[src/rtl/fp_result_pack.sv]
// fp_result_pack: FPU result packing stage with special-case substitution,
// exception flags and a 2-entry valid/ready skid buffer.
//   clk, rst_n          clock, synchronous active-low reset
//   in_valid/in_ready   input handshake (in_ready is registered)
//   in_sign/man/exp     normalised result fields
//   in_shift            subnormal right-shift amount
//   in_ovf/unf/inv      exception conditions (priority ovf > unf > inv)
//   out_valid/out_ready output handshake
//   out_result          {sign, exp, fraction}
//   out_flags           {inv, ovf, unf, inexact} of out_result
//   sticky_flags        flags accumulated on output transfer
//   sticky_clr          clear sticky_flags
module fp_result_pack #(
   parameter int EXP_W   = 8,
   parameter int MAN_W   = 23,
   parameter int SHIFT_W = 5
) (
   input  logic                     clk,
   input  logic                     rst_n,
   input  logic                     in_valid,
   output logic                     in_ready,
   input  logic                     in_sign,
   input  logic [MAN_W-1:0]         in_man,
   input  logic [EXP_W-1:0]         in_exp,
   input  logic [SHIFT_W-1:0]       in_shift,
   input  logic                     in_ovf,
   input  logic                     in_unf,
   input  logic                     in_inv,
   output logic                     out_valid,
   input  logic                     out_ready,
   output logic [EXP_W+MAN_W:0]     out_result,
   output logic [3:0]               out_flags,
   output logic [3:0]               sticky_flags,
   input  logic                     sticky_clr
);
   localparam int BEAT_W = EXP_W + MAN_W + 5;
   logic [MAN_W-1:0]  lost_mask;
   logic [BEAT_W-1:0] beat, out_q, out_d, skid_q, skid_d;
   logic              out_vld_q, out_vld_d, skid_vld_q, skid_vld_d;
   logic              in_ready_q, in_ready_d;
   logic [3:0]        sticky_q, sticky_d;
   logic              accept, xfer, out_free;
   // A shift of MAN_W or more yields an all-ones mask and a zero fraction,
   // so every mantissa bit counts towards inexact in that case.
   always_comb begin
      lost_mask = ~({MAN_W{1'b1}} << in_shift);
      beat = in_ovf ? {in_sign, {EXP_W{1'b1}}, {MAN_W{1'b0}}, 4'b0101}
           : in_unf ? {in_sign, {EXP_W{1'b0}}, in_man >> in_shift, 3'b001, |(in_man & lost_mask)}
           : in_inv ? {1'b0, {EXP_W{1'b1}}, 1'b1, {(MAN_W-1){1'b0}}, 4'b1000}
           : {in_sign, in_exp, in_man, 4'b0000};
   end
   // OUT is free when empty or draining; SKID always refills OUT first so
   // beats leave in acceptance order. Accept only happens with SKID empty.
   always_comb begin
      accept     = in_valid && in_ready_q;
      xfer       = out_vld_q && out_ready;
      out_free   = !out_vld_q || out_ready;
      out_vld_d  = out_free ? (skid_vld_q || accept) : 1'b1;
      out_d      = !out_free ? out_q : skid_vld_q ? skid_q : accept ? beat : out_q;
      skid_vld_d = !out_free && (skid_vld_q || accept);
      skid_d     = (!out_free && accept) ? beat : skid_q;
      in_ready_d = !skid_vld_d;
      sticky_d   = (sticky_clr ? 4'b0000 : sticky_q) | (xfer ? out_q[3:0] : 4'b0000);
   end
   always_ff @(posedge clk) begin
      if (!rst_n) begin
         out_q      <= '0;
         skid_q     <= '0;
         out_vld_q  <= 1'b0;
         skid_vld_q <= 1'b0;
         in_ready_q <= 1'b0;
         sticky_q   <= 4'b0000;
      end else begin
         out_q      <= out_d;
         skid_q     <= skid_d;
         out_vld_q  <= out_vld_d;
         skid_vld_q <= skid_vld_d;
         in_ready_q <= in_ready_d;
         sticky_q   <= sticky_d;
      end
   end
   assign in_ready     = in_ready_q;
   assign out_valid    = out_vld_q;
   assign out_result   = out_q[BEAT_W-1:4];
   assign out_flags    = out_q[3:0];
   assign sticky_flags = sticky_q;
endmodule
[config.mk]
export PLATFORM = ihp-sg13g2
export DESIGN_NAME = fp_result_pack
export DESIGN_NICKNAME = d
export VERILOG_FILES = /design/src/rtl/fp_result_pack.sv
export SDC_FILE = /design/constraint.sdc
export NUM_CORES = 1
export LEC_CHECK = 0
export ABC_AREA = 0
export BUFFER_PORTS_ARGS = -buffer_cell sg13g2_buf_2
export CAP_MARGIN = 20
export CORE_ASPECT_RATIO = 0.5
export CORE_MARGIN = 25
export CORE_UTILIZATION = 47
export DETAILED_ROUTE_END_ITERATION = 6
export MAX_ROUTING_LAYER = Metal4
export PLACE_DENSITY = 0.71
export SYNTH_ARGS = -nofsm -noshare
export SYNTH_HDL_FRONTEND = slang
export SYNTH_SLANG_ARGS = --single-unit
[constraint.sdc]
create_clock -name clk -period 1.4 [get_ports clk]
set_clock_uncertainty 0.1 [all_clocks]
set_input_delay 0.21 -clock clk [delete_from_list [all_inputs] [get_ports clk]]
set_output_delay 0.21 -clock clk [all_outputs]
set_load 0.05 [all_outputs]
Word-level counts from Yosys, hierarchy flattened. Index checks and enable logic that the tools add are counted.

Flip-flop bits (word level): 79. Bits in latches: 0. RAM bits: 0. ROM bits: 0. Input bits: 45. Output and inout port bits: 42. Memories: 0.

Add/subtract/negate cells: 0. Multipliers: 0. Divide/modulo/power cells: 0. Magnitude comparators: 0. Equal/unequal tests: 0. Shift operators: 2. Multiplexer cells: 8. Bitwise operators: 3. Reduce and logical (&&, ||, !) cells: 12.

Operators with widths (count): $mux W36 (5); $and A23 B23 Y23 (1); $not A23 Y23 (1); $reduce_or A23 Y1 (1); $shl A23 B5 Y23 const A (1); $shr A23 B5 Y23 (1); $mux W4 (2); $logic_and A1 B1 Y1 (4); $or A4 B4 Y4 (1); $logic_not A1 Y1 (3); $logic_or A1 B1 Y1 (2); $reduce_and A2 Y1 (1); $reduce_bool A2 Y1 (1); $mux W1 (1).

Longest topological paths before layout. Gate-level depths: netlist of the first run.

Word-level depth: 8. Mapped depth: 9.

Worst setup path before layout of the first run. OpenSTA, ideal clock, no wires.

Path kind: in2reg. From: in in_shift[0]. To: reg out_q[9]. Setup time: 0.128 ns. Arrival time: 1.094 ns. Required time: 1.172 ns. Slack: 0.078 ns. Stages: 8. Cells stage by stage: buf_16 -> buf_16 -> mux4_1 -> mux4_1 -> a221oi_1 -> nor3_1 -> a21oi_2 -> a21oi_2.

Cells in the longest elaborated chain, start to end: 5.

RTL lines: start: declaration (RTL line 25) `input logic [SHIFT_W-1:0] in_shift,`; $shr A23 B5 Y23 (RTL line 48) `: in_unf ? {in_sign, {EXP_W{1'b0}}, in_man >> in_shift, 3'b001, |(in_man & lost_mask)}`; $mux W36 (RTL line 48); $mux W36 (RTL line 47) `beat = in_ovf ? {in_sign, {EXP_W{1'b1}}, {MAN_W{1'b0}}, 4'b0101}`; $mux W36 (2 in a row) (RTL line 59) `out_d = !out_free ? out_q : skid_vld_q ? skid_q : accept ? beat : out_q;`; end signal: assignment (RTL line 74) `out_q <= out_d;`; end: declaration (RTL line 38) `logic [BEAT_W-1:0] beat, out_q, out_d, skid_q, skid_d;`.

Every way passes these cells. The select of a mux whose other input is x is not followed. A chain may end at the register's enable or synchronous reset.

Worst setup path after layout of the first run.
From: in in_shift[0]. To: reg skid_q[0].

Cells in the longest elaborated chain, start to end: 6.

RTL lines: $shl A23 B5 Y23 (RTL line 46) `lost_mask = ~({MAN_W{1'b1}} << in_shift);`; $not A23 Y23 (RTL line 46); $and A23 B23 Y23 (RTL line 48); $reduce_or A23 Y1 (RTL line 48); $mux W36 (RTL line 48); $mux W36 (RTL line 47); end signal: assignment (RTL line 75) `skid_q <= skid_d;`; end: declaration (RTL line 38).

Every way passes these cells.

==> summary.md, run 1 <==
| Metric | Value |
|---|---|
| Hold/Removal Path Class | `in -> reg` |
| Half-perimeter wire length after placement | `20000 um` |
| Number of cells on the worst reg-to-reg path | `6` |
| Synth Cell Area | `between 0.01 and 0.015 mm2` |
| Data arrival at the endpoint of the critical path | `1.43 ns` |
| Final routed wire length divided by cell count | `~26 um` |
| Max-slew violation count | `0` |
| Clock input transition at the sequential cells of the worst setup and hold paths | `0.03 ns` |
| Setup Crit Path Kind | `in -> reg` |
| Number of buffers inserted for hold repair after clock tree synthesis | `0` |
| Die height | `153 um` |
| Number of global-route vias before repair | `about 5800` |
| Number of buffers added by the clock tree synthesis step | `17` |
| Synth unique cells | `32` |
| Iteration count of the initial detailed-routing pass | `5` |
| Number of flip-flops and latches in the synthesized netlist | `79` |
| Area of the core | `0.0202 mm2` |
| Number of rows in the core area | `26` |
| Maximum clock rate | `734 MHz` |
| Category of the worst setup path capture point | `register` |
| Setup repair after global routing missed its margin | `true` |
| Main flop type after synthesis | `sg13g2_dfrbpq_1` |
| Clk sink count | `79` |
| End of the worst hold path | `skid_q[35]` |
| Number of antenna repair diodes | `0` |
| Clock buffer depth | `2` |
| Seq/Total Area, Yosys | `38.6%` |
| Setup total negative slack | `0 ns` |
| All-Layer GR Usage | `11.3%` |
| Final Routed Wirelength | `24400 um` |
| Run status | `finished with violations` |
| Reg-to-reg startpoint | `skid_vld_q` |
| Leakage component of the power | `533 nW` |
| Start point of the worst hold path | `in_sign` |
| Worst-case setup slack after placement | `-0.231 ns` |
| Number of warnings issued by yosys | `1` |
| Number of cells on the worst hold path | `5` |
| Total number of nets in the final design | `991` |
| Post-Synthesis Cells | `660` |
| Critical path cell sequence | `buf_2 -> buf_8 -> a21o_1 -> a221oi_1 -> nor2_1 -> or4_1 -> a221oi_1 -> buf_2 -> a21oi_1` |
| Maximum single-stage delay on the critical path | `0.27 ns` |
| Input/output buffers | `86` |
| Number of placed I/O pins | `slightly below 90` |
| Mean instance size in the synthesized netlist | `15.2 um2` |
| Power density cells | `507 mW/mm2` |
| Crit share post-route | `between 90 and 100%` |
| Filler cells | `1077` |
| Setup slack, reg-to-reg | `0.17 ns` |
| Worst path setup slack after routing | `0.0373 ns` |
| Routed via count divided by cell count | `5.98` |
| Die area | `0.0393 mm2` |
| Well-Tap Cells | `0` |
| Count of endpoints failing setup in the final report | `0` |
| Type of element launching the critical path | `primary input` |
| Total setup buffers inserted after CTS | `0` |
| Ratio of cells with drive above 1 in the final layout | `17.2%` |
| DP Cell Count | `~900` |
| DR iter-0 viols | `375` |
| Max-cap violations | `0` |
| Max Fanout on Critical Path | `7` |
| Number of hold violations in the final report | `0` |
| Die width | `around 260 um` |
| Non-Filler Instances | `~950` |
| Cts repair resizes | `0` |
| Initial antenna violation count | `0` |
| Worst endpoint required time | `1.47 ns` |
| Effective utilization at floorplan | `49.6%` |
| IR Drop Worst-Case VDD | `7.33 mV` |
| Via total after detailed routing | `5655` |
| GP Congestion | `between 0.6 and 0.7` |
| Detailed-route DRC error count | `0` |
| Crit Reg-Reg Endpoint | `out_q[21]` |
| TritonCTS clock tree | `done` |
| Final critical path time including I/O delays and setup | `1.36 ns` |
| Global-route wire length before repair | `38000 um` |
| Final antenna-violating net count | `0` |
| Transition time of the tightest slew-check pin | `between 0.3 and 0.4 ns` |
| Routed Metal2 length | `12700 um` |
| Clock Root Buffer | `sg13g2_buf_8` |
| Critical path's slowest cell | `sg13g2_a221oi_1` |
| Number of max-fanout violations in the final report | `1` |
| Total grt overflow | `0` |
| Slew Limit Headroom | `84.1%` |
| Source-to-sink clock delay at the later pin of the worst-skew pair | `between 0.2 and 0.3 ns` |
| Violated checks | `max-fanout violations` |
| Metal4 wire len | `795 um` |
| Area growth from synthesis to final layout | `28.7%` |
| Largest net degree at the start of global routing | `17` |
| Metal3 routed WL | `10900 um` |
| H-tree level count | `4` |
where the power goes:
part           switching (W)  internal (W)
registers          0.0000250       0.00315
clock network       0.000713       0.00171
logic               0.000557      0.000389
total                0.00130       0.00525
worst max-delay path: cells and delay by family:
kind                   cells  cell delay [ns]
AO/OA/AOI/OAI              4             0.60
buffers and inverters      3             0.34
AND/OR/NAND/NOR            2             0.28
per-stage QoR:
stage / cell area (um2) / hold WS, ns / power [W] / util (%)
after floorplan: 10600 / 0.165 / 0.00381 / -
after global placement: 12100 / 0.181 / 0.00412 / 60.0
after detailed placement: 12100 / 0.184 / 0.00413 / 60.0
after CTS: 12900 / 0.0552 / 0.00657 / 63.7
after global routing: 12900 / 0.0730 / 0.00675 / 63.8
final: 12900 / 0.0725 / 0.00654 / 63.8
synthesized netlist by cell type, drive strengths merged (15+ instances only):
library cell,instances,area share [%]
a21oi,74,6.8
dfrbpq,79,39
mux2,28,5.1
nand2,42,3.0
buf,74,8.1
mux4,19,7.2
a221oi,15,2.2
o21ai,74,6.7
nand3,20,1.8
a22oi,21,2.3
nor2,100,7.3
nor3,28,2.5
metal layers:
layer / up-vias / GRT usage (%) / part of all wire, %
Metal5: - / - / 0
Metal4: 0 / 0.0772 / 3.3
Metal3: 153 / 13.4 / 45
Metal2: 2592 / 20.0 / 52
Metal1: 2910 / - / -
cell usage in the layout, fill, tap and decap left out:
cell type	synthesis	layout
sg13g2_a21o_1	11	11
sg13g2_a21oi_1	72	71
sg13g2_a21oi_2	2	3
sg13g2_a221oi_1	15	15
sg13g2_a22oi_1	21	21
sg13g2_and2_1	12	12
sg13g2_and4_1	5	5
sg13g2_buf_1	38	126
sg13g2_buf_16	2	16
sg13g2_buf_2	20	121
sg13g2_buf_4	7	3
sg13g2_buf_8	7	14
sg13g2_dfrbpq_1	79	79
sg13g2_inv_1	11	12
sg13g2_inv_2	3	2
sg13g2_inv_4	0	1
sg13g2_mux2_1	28	28
sg13g2_mux4_1	19	19
sg13g2_nand2_1	42	42
sg13g2_nand2b_1	12	12
sg13g2_nand3_1	20	20
sg13g2_nand3b_1	2	2
sg13g2_nand4_1	4	4
sg13g2_nor2_1	98	98
sg13g2_nor2_2	2	2
sg13g2_nor2b_1	11	11
sg13g2_nor2b_2	1	1
sg13g2_nor3_1	28	28
sg13g2_nor4_1	4	4
sg13g2_o21ai_1	74	74
sg13g2_or2_1	6	6
sg13g2_or4_1	3	3
sg13g2_tiehi	1	79
area by class of cell:
type | count | area (um2) | share of cell area [%]
clock inverter | 1 | 5.44 | 0.0422
clock buffer | 17 | 749 | 5.80
tie | 79 | 573 | 4.44
multi-input combinational | 492 | 5260 | 40.8
inverter | 14 | 85.3 | 0.661
sequential | 79 | 3870 | 30.0
timing repair buffer | 263 | 2360 | 18.3
registers in the layout (all words and copies together), names as in the netlist:
name,count
skid_vld_q,1
out_q,36
in_ready,1
sticky_flags,4
skid_q,36
out_valid,1
cell families (layout without fill, tap and decap cells):
| group | Yosys count | count (layout) | share of synthesized area [%] |
|---|---|---|---|
| other cells | 1 | 79 | 0.0724 |
| mux | 47 | 47 | 12.3 |
| simple gates | 250 | 250 | 20.8 |
| compound gates | 195 | 195 | 19.3 |
| flops | 79 | 79 | 38.6 |
| buf+inv | 88 | 295 | 8.94 |
worst max path at each step:
stage / slack [ns] / cells past startpoint / startpoint / to
floorplan: 0.08 / 8 / in_shift[0] / out_q[9]
global placement: -0.21 / 9 / in_shift[0] / out_q[0]
detailed placement: -0.23 / 10 / in_shift[0] / out_q[0]
CTS: 0.06 / 10 / in_shift[0] / skid_q[0]
global route: -0.002 / 9 / in_shift[0] / skid_q[0]
finish: 0.04 / 9 / in_shift[0] / skid_q[0]
Note: power is estimated with default switching activity, not from simulation.
==> run 2: changes to the inputs <==
--- a/config.mk
+++ b/config.mk
@@ -12,8 +12,7 @@
 export CORE_MARGIN = 25
 export CORE_UTILIZATION = 47
 export DETAILED_ROUTE_END_ITERATION = 6
-export MAX_ROUTING_LAYER = Metal4
-export PLACE_DENSITY = 0.71
+export PLACE_DENSITY_LB_ADDON = 0.1
 export SYNTH_ARGS = -nofsm -noshare
 export SYNTH_HDL_FRONTEND = slang
 export SYNTH_SLANG_ARGS = --single-unit
==> summary.md, run 2 (synthesized netlist as in run 1, its figures left out) <==
| Metric | Value |
|---|---|
| Run status | `finished with violations` |
| Violated checks | `max-fanout violations` |
| DR iter-0 viols | `331 (-12%)` |
| Detailed-route DRC error count | `0 (unchanged)` |
| Final routed wire length divided by cell count | `26.5 um (+2.6%)` |
| Clk sink count | `79 (unchanged)` |
| Clock buffer depth | `2 (unchanged)` |
| Setup Crit Path Kind | `in -> reg` |
| Max-slew violation count | `0 (unchanged)` |
| Source-to-sink clock delay at the later pin of the worst-skew pair | `0.30 ns (about the same)` |
| Worst endpoint required time | `1.47 ns (about the same)` |
| Final critical path time including I/O delays and setup | `1.31 ns (-0.0573 ns)` |
| Maximum clock rate | `766 MHz (+4.4%)` |
| Half-perimeter wire length after placement | `20400 um (+2.1%)` |
| GP Congestion | `0.504 (-24%)` |
| Area growth from synthesis to final layout | `28.9%` |
| Non-Filler Instances | `946 (+0.11%)` |
| Crit share post-route | `93.2% (-4.1 points)` |
| Initial antenna violation count | `0 (unchanged)` |
| Most common cell after layout, fill and taps aside | `sg13g2_buf_1` |
| Clock Root Buffer | `sg13g2_buf_8` |
| Iteration count of the initial detailed-routing pass | `5 (unchanged)` |
| Number of antenna repair diodes | `0 (unchanged)` |
| Final antenna-violating net count | `0 (unchanged)` |
| Max Fanout on Critical Path | `8 (+1)` |
| Number of max-fanout violations in the final report | `1 (unchanged)` |
| Type of element launching the critical path | `primary input` |
| Leakage component of the power | `533 nW (about the same)` |
| Worst-case setup slack after placement | `-0.177 ns (+0.0546 ns)` |
| Via total after detailed routing | `5729 (+1.3%)` |
| Die area | `0.0393 mm2 (unchanged)` |
| Metal3 routed WL | `11600 um (+6.8%)` |
| Slew Limit Headroom | `89.2% (+5.1 points)` |
| Design area | `0.0129 mm2 (+0.15%)` |
| Setup total negative slack | `0 ns (unchanged)` |
| Max-cap violations | `0 (unchanged)` |
| Data arrival at the endpoint of the critical path | `1.38 ns (-0.05 ns)` |
| Routed Metal2 length | `12500 um (-1.8%)` |
| Commonest non-fill, non-tap cells in the layout | `125 x sg13g2_buf_1, 119 x sg13g2_buf_2, 98 x sg13g2_nor2_1, 79 x sg13g2_dfrbpq_1, 79 x sg13g2_tiehi` |
| Total grt overflow | `0 (unchanged)` |
| Placed inst area | `0.0122 mm2 (+0.19%)` |
| Die width | `257 um (unchanged)` |
| Final Routed Wirelength | `25100 um (+2.8%)` |
| Global-route wire length before repair | `39100 um (+2.9%)` |
| Number of buffers inserted for hold repair after clock tree synthesis | `0 (unchanged)` |
| Cts repair resizes | `0 (unchanged)` |
| Input/output buffers | `86 (unchanged)` |
| Largest net degree at the start of global routing | `17 (unchanged)` |
| Well-Tap Cells | `0 (unchanged)` |
| IR Drop Worst-Case VDD | `9.27 mV (+27%)` |
| Die height | `153 um (unchanged)` |
| Count of endpoints failing setup in the final report | `0 (unchanged)` |
| Core utilization of the finished layout | `63.9% (+0.099 points)` |
| Total setup buffers inserted after CTS | `0 (unchanged)` |
| Number of global-route vias before repair | `5929 (+2.9%)` |
| Routed via count divided by cell count | `6.06 (+1.2%)` |
| Power density cells | `507 mW/mm2 (+0.12%)` |
| Ratio of cells with drive above 1 in the final layout | `17.4% (+0.19 points)` |
| Number of placed I/O pins | `87 (unchanged)` |
| Transition time of the tightest slew-check pin | `0.271 ns (-0.127 ns)` |
| Setup repair after global routing missed its margin | `false` |
| Category of the worst setup path capture point | `register` |
| Number of hold violations in the final report | `0 (unchanged)` |
| All-Layer GR Usage | `8.47% (-2.9 points)` |
| Number of rows in the core area | `26 (unchanged)` |
| Worst path setup slack after routing | `0.0946 ns (+0.0573 ns)` |
| Number of buffers added by the clock tree synthesis step | `17 (unchanged)` |
| Effective utilization at floorplan | `49.6% (unchanged)` |
| TritonCTS clock tree | `done` |
| DP Cell Count | `928 (+0.11%)` |
| H-tree level count | `4 (unchanged)` |
| Total number of nets in the final design | `992 (+0.10%)` |
| Hold/Removal Path Class | `in -> reg` |
| Clock input transition at the sequential cells of the worst setup and hold paths | `0.03 ns (about the same)` |
| Area of the core | `0.0202 mm2 (unchanged)` |
| Metal4 wire len | `859 um (+8.1%)` |
## run 2: changes by cell type in the layout (fill, tap and decap cells not counted), sizes merged
cell / change
buf: +1
## run 2: power breakdown
group,internal [W],total (W),switching [W]
Sequential,0.00315,0.00317,0.0000265
Combinational,0.000389,0.000945,0.000555
Clock,0.00171,0.00244,0.000730
## run 2: per-stage QoR
step	power [W]	hold slack (ns)
after floorplan	0.00381	0.165
after global placement	0.00413	0.178
after detailed placement	0.00414	0.182
after CTS	0.00659	0.0270
after global routing	0.00677	0.0341
final	0.00656	0.0437
## run 2: layout make-up
cell class | count | area, um2
sequential | 79 | 3870
multi-input combinational | 492 | 5260
timing repair buffer | 264 | 2390
fill | 1075 | 7310
clock inverter | 1 | 5.44
inverter | 14 | 81.6
clock buffer | 17 | 749
tie | 79 | 573
## run 2: routing by layer
| metal | track usage [%] | vias to the layer above | share of wire, % |
|---|---|---|---|
| Metal4 | 0.165 | 10 | 3.4 |
| Metal2 | 20.0 | 2641 | 50 |
| Metal1 | - | 2912 | - |
| Metal3 | 14.3 | 166 | 46 |
| Metal5 | 0 | - | 0.36 |
## run 2: worst paths after layout
| path | from | end | slack (ns) | depth (start not counted) |
|---|---|---|---|---|
| setup / recovery | in_shift[0] | out_q[0] | 0.09 | 10 |
| hold / removal | rst_n | out_q[14] | 0.04 | 3 |
| setup reg to reg | skid_vld_q | out_q[17] | 0.18 | 7 |
| hold reg to reg | out_q[6] | out_q[6] | 0.19 | 2 |
## run 2: worst max-delay path: stages
cell,delay [ns]
sg13g2_buf_2,0.08
sg13g2_buf_8,0.09
sg13g2_buf_8,0.09
sg13g2_buf_1,0.09
sg13g2_a21oi_1,0.08
sg13g2_o21ai_1,0.07
sg13g2_or4_1,0.23
sg13g2_a221oi_1,0.21
sg13g2_buf_2,0.15
sg13g2_o21ai_1,0.08
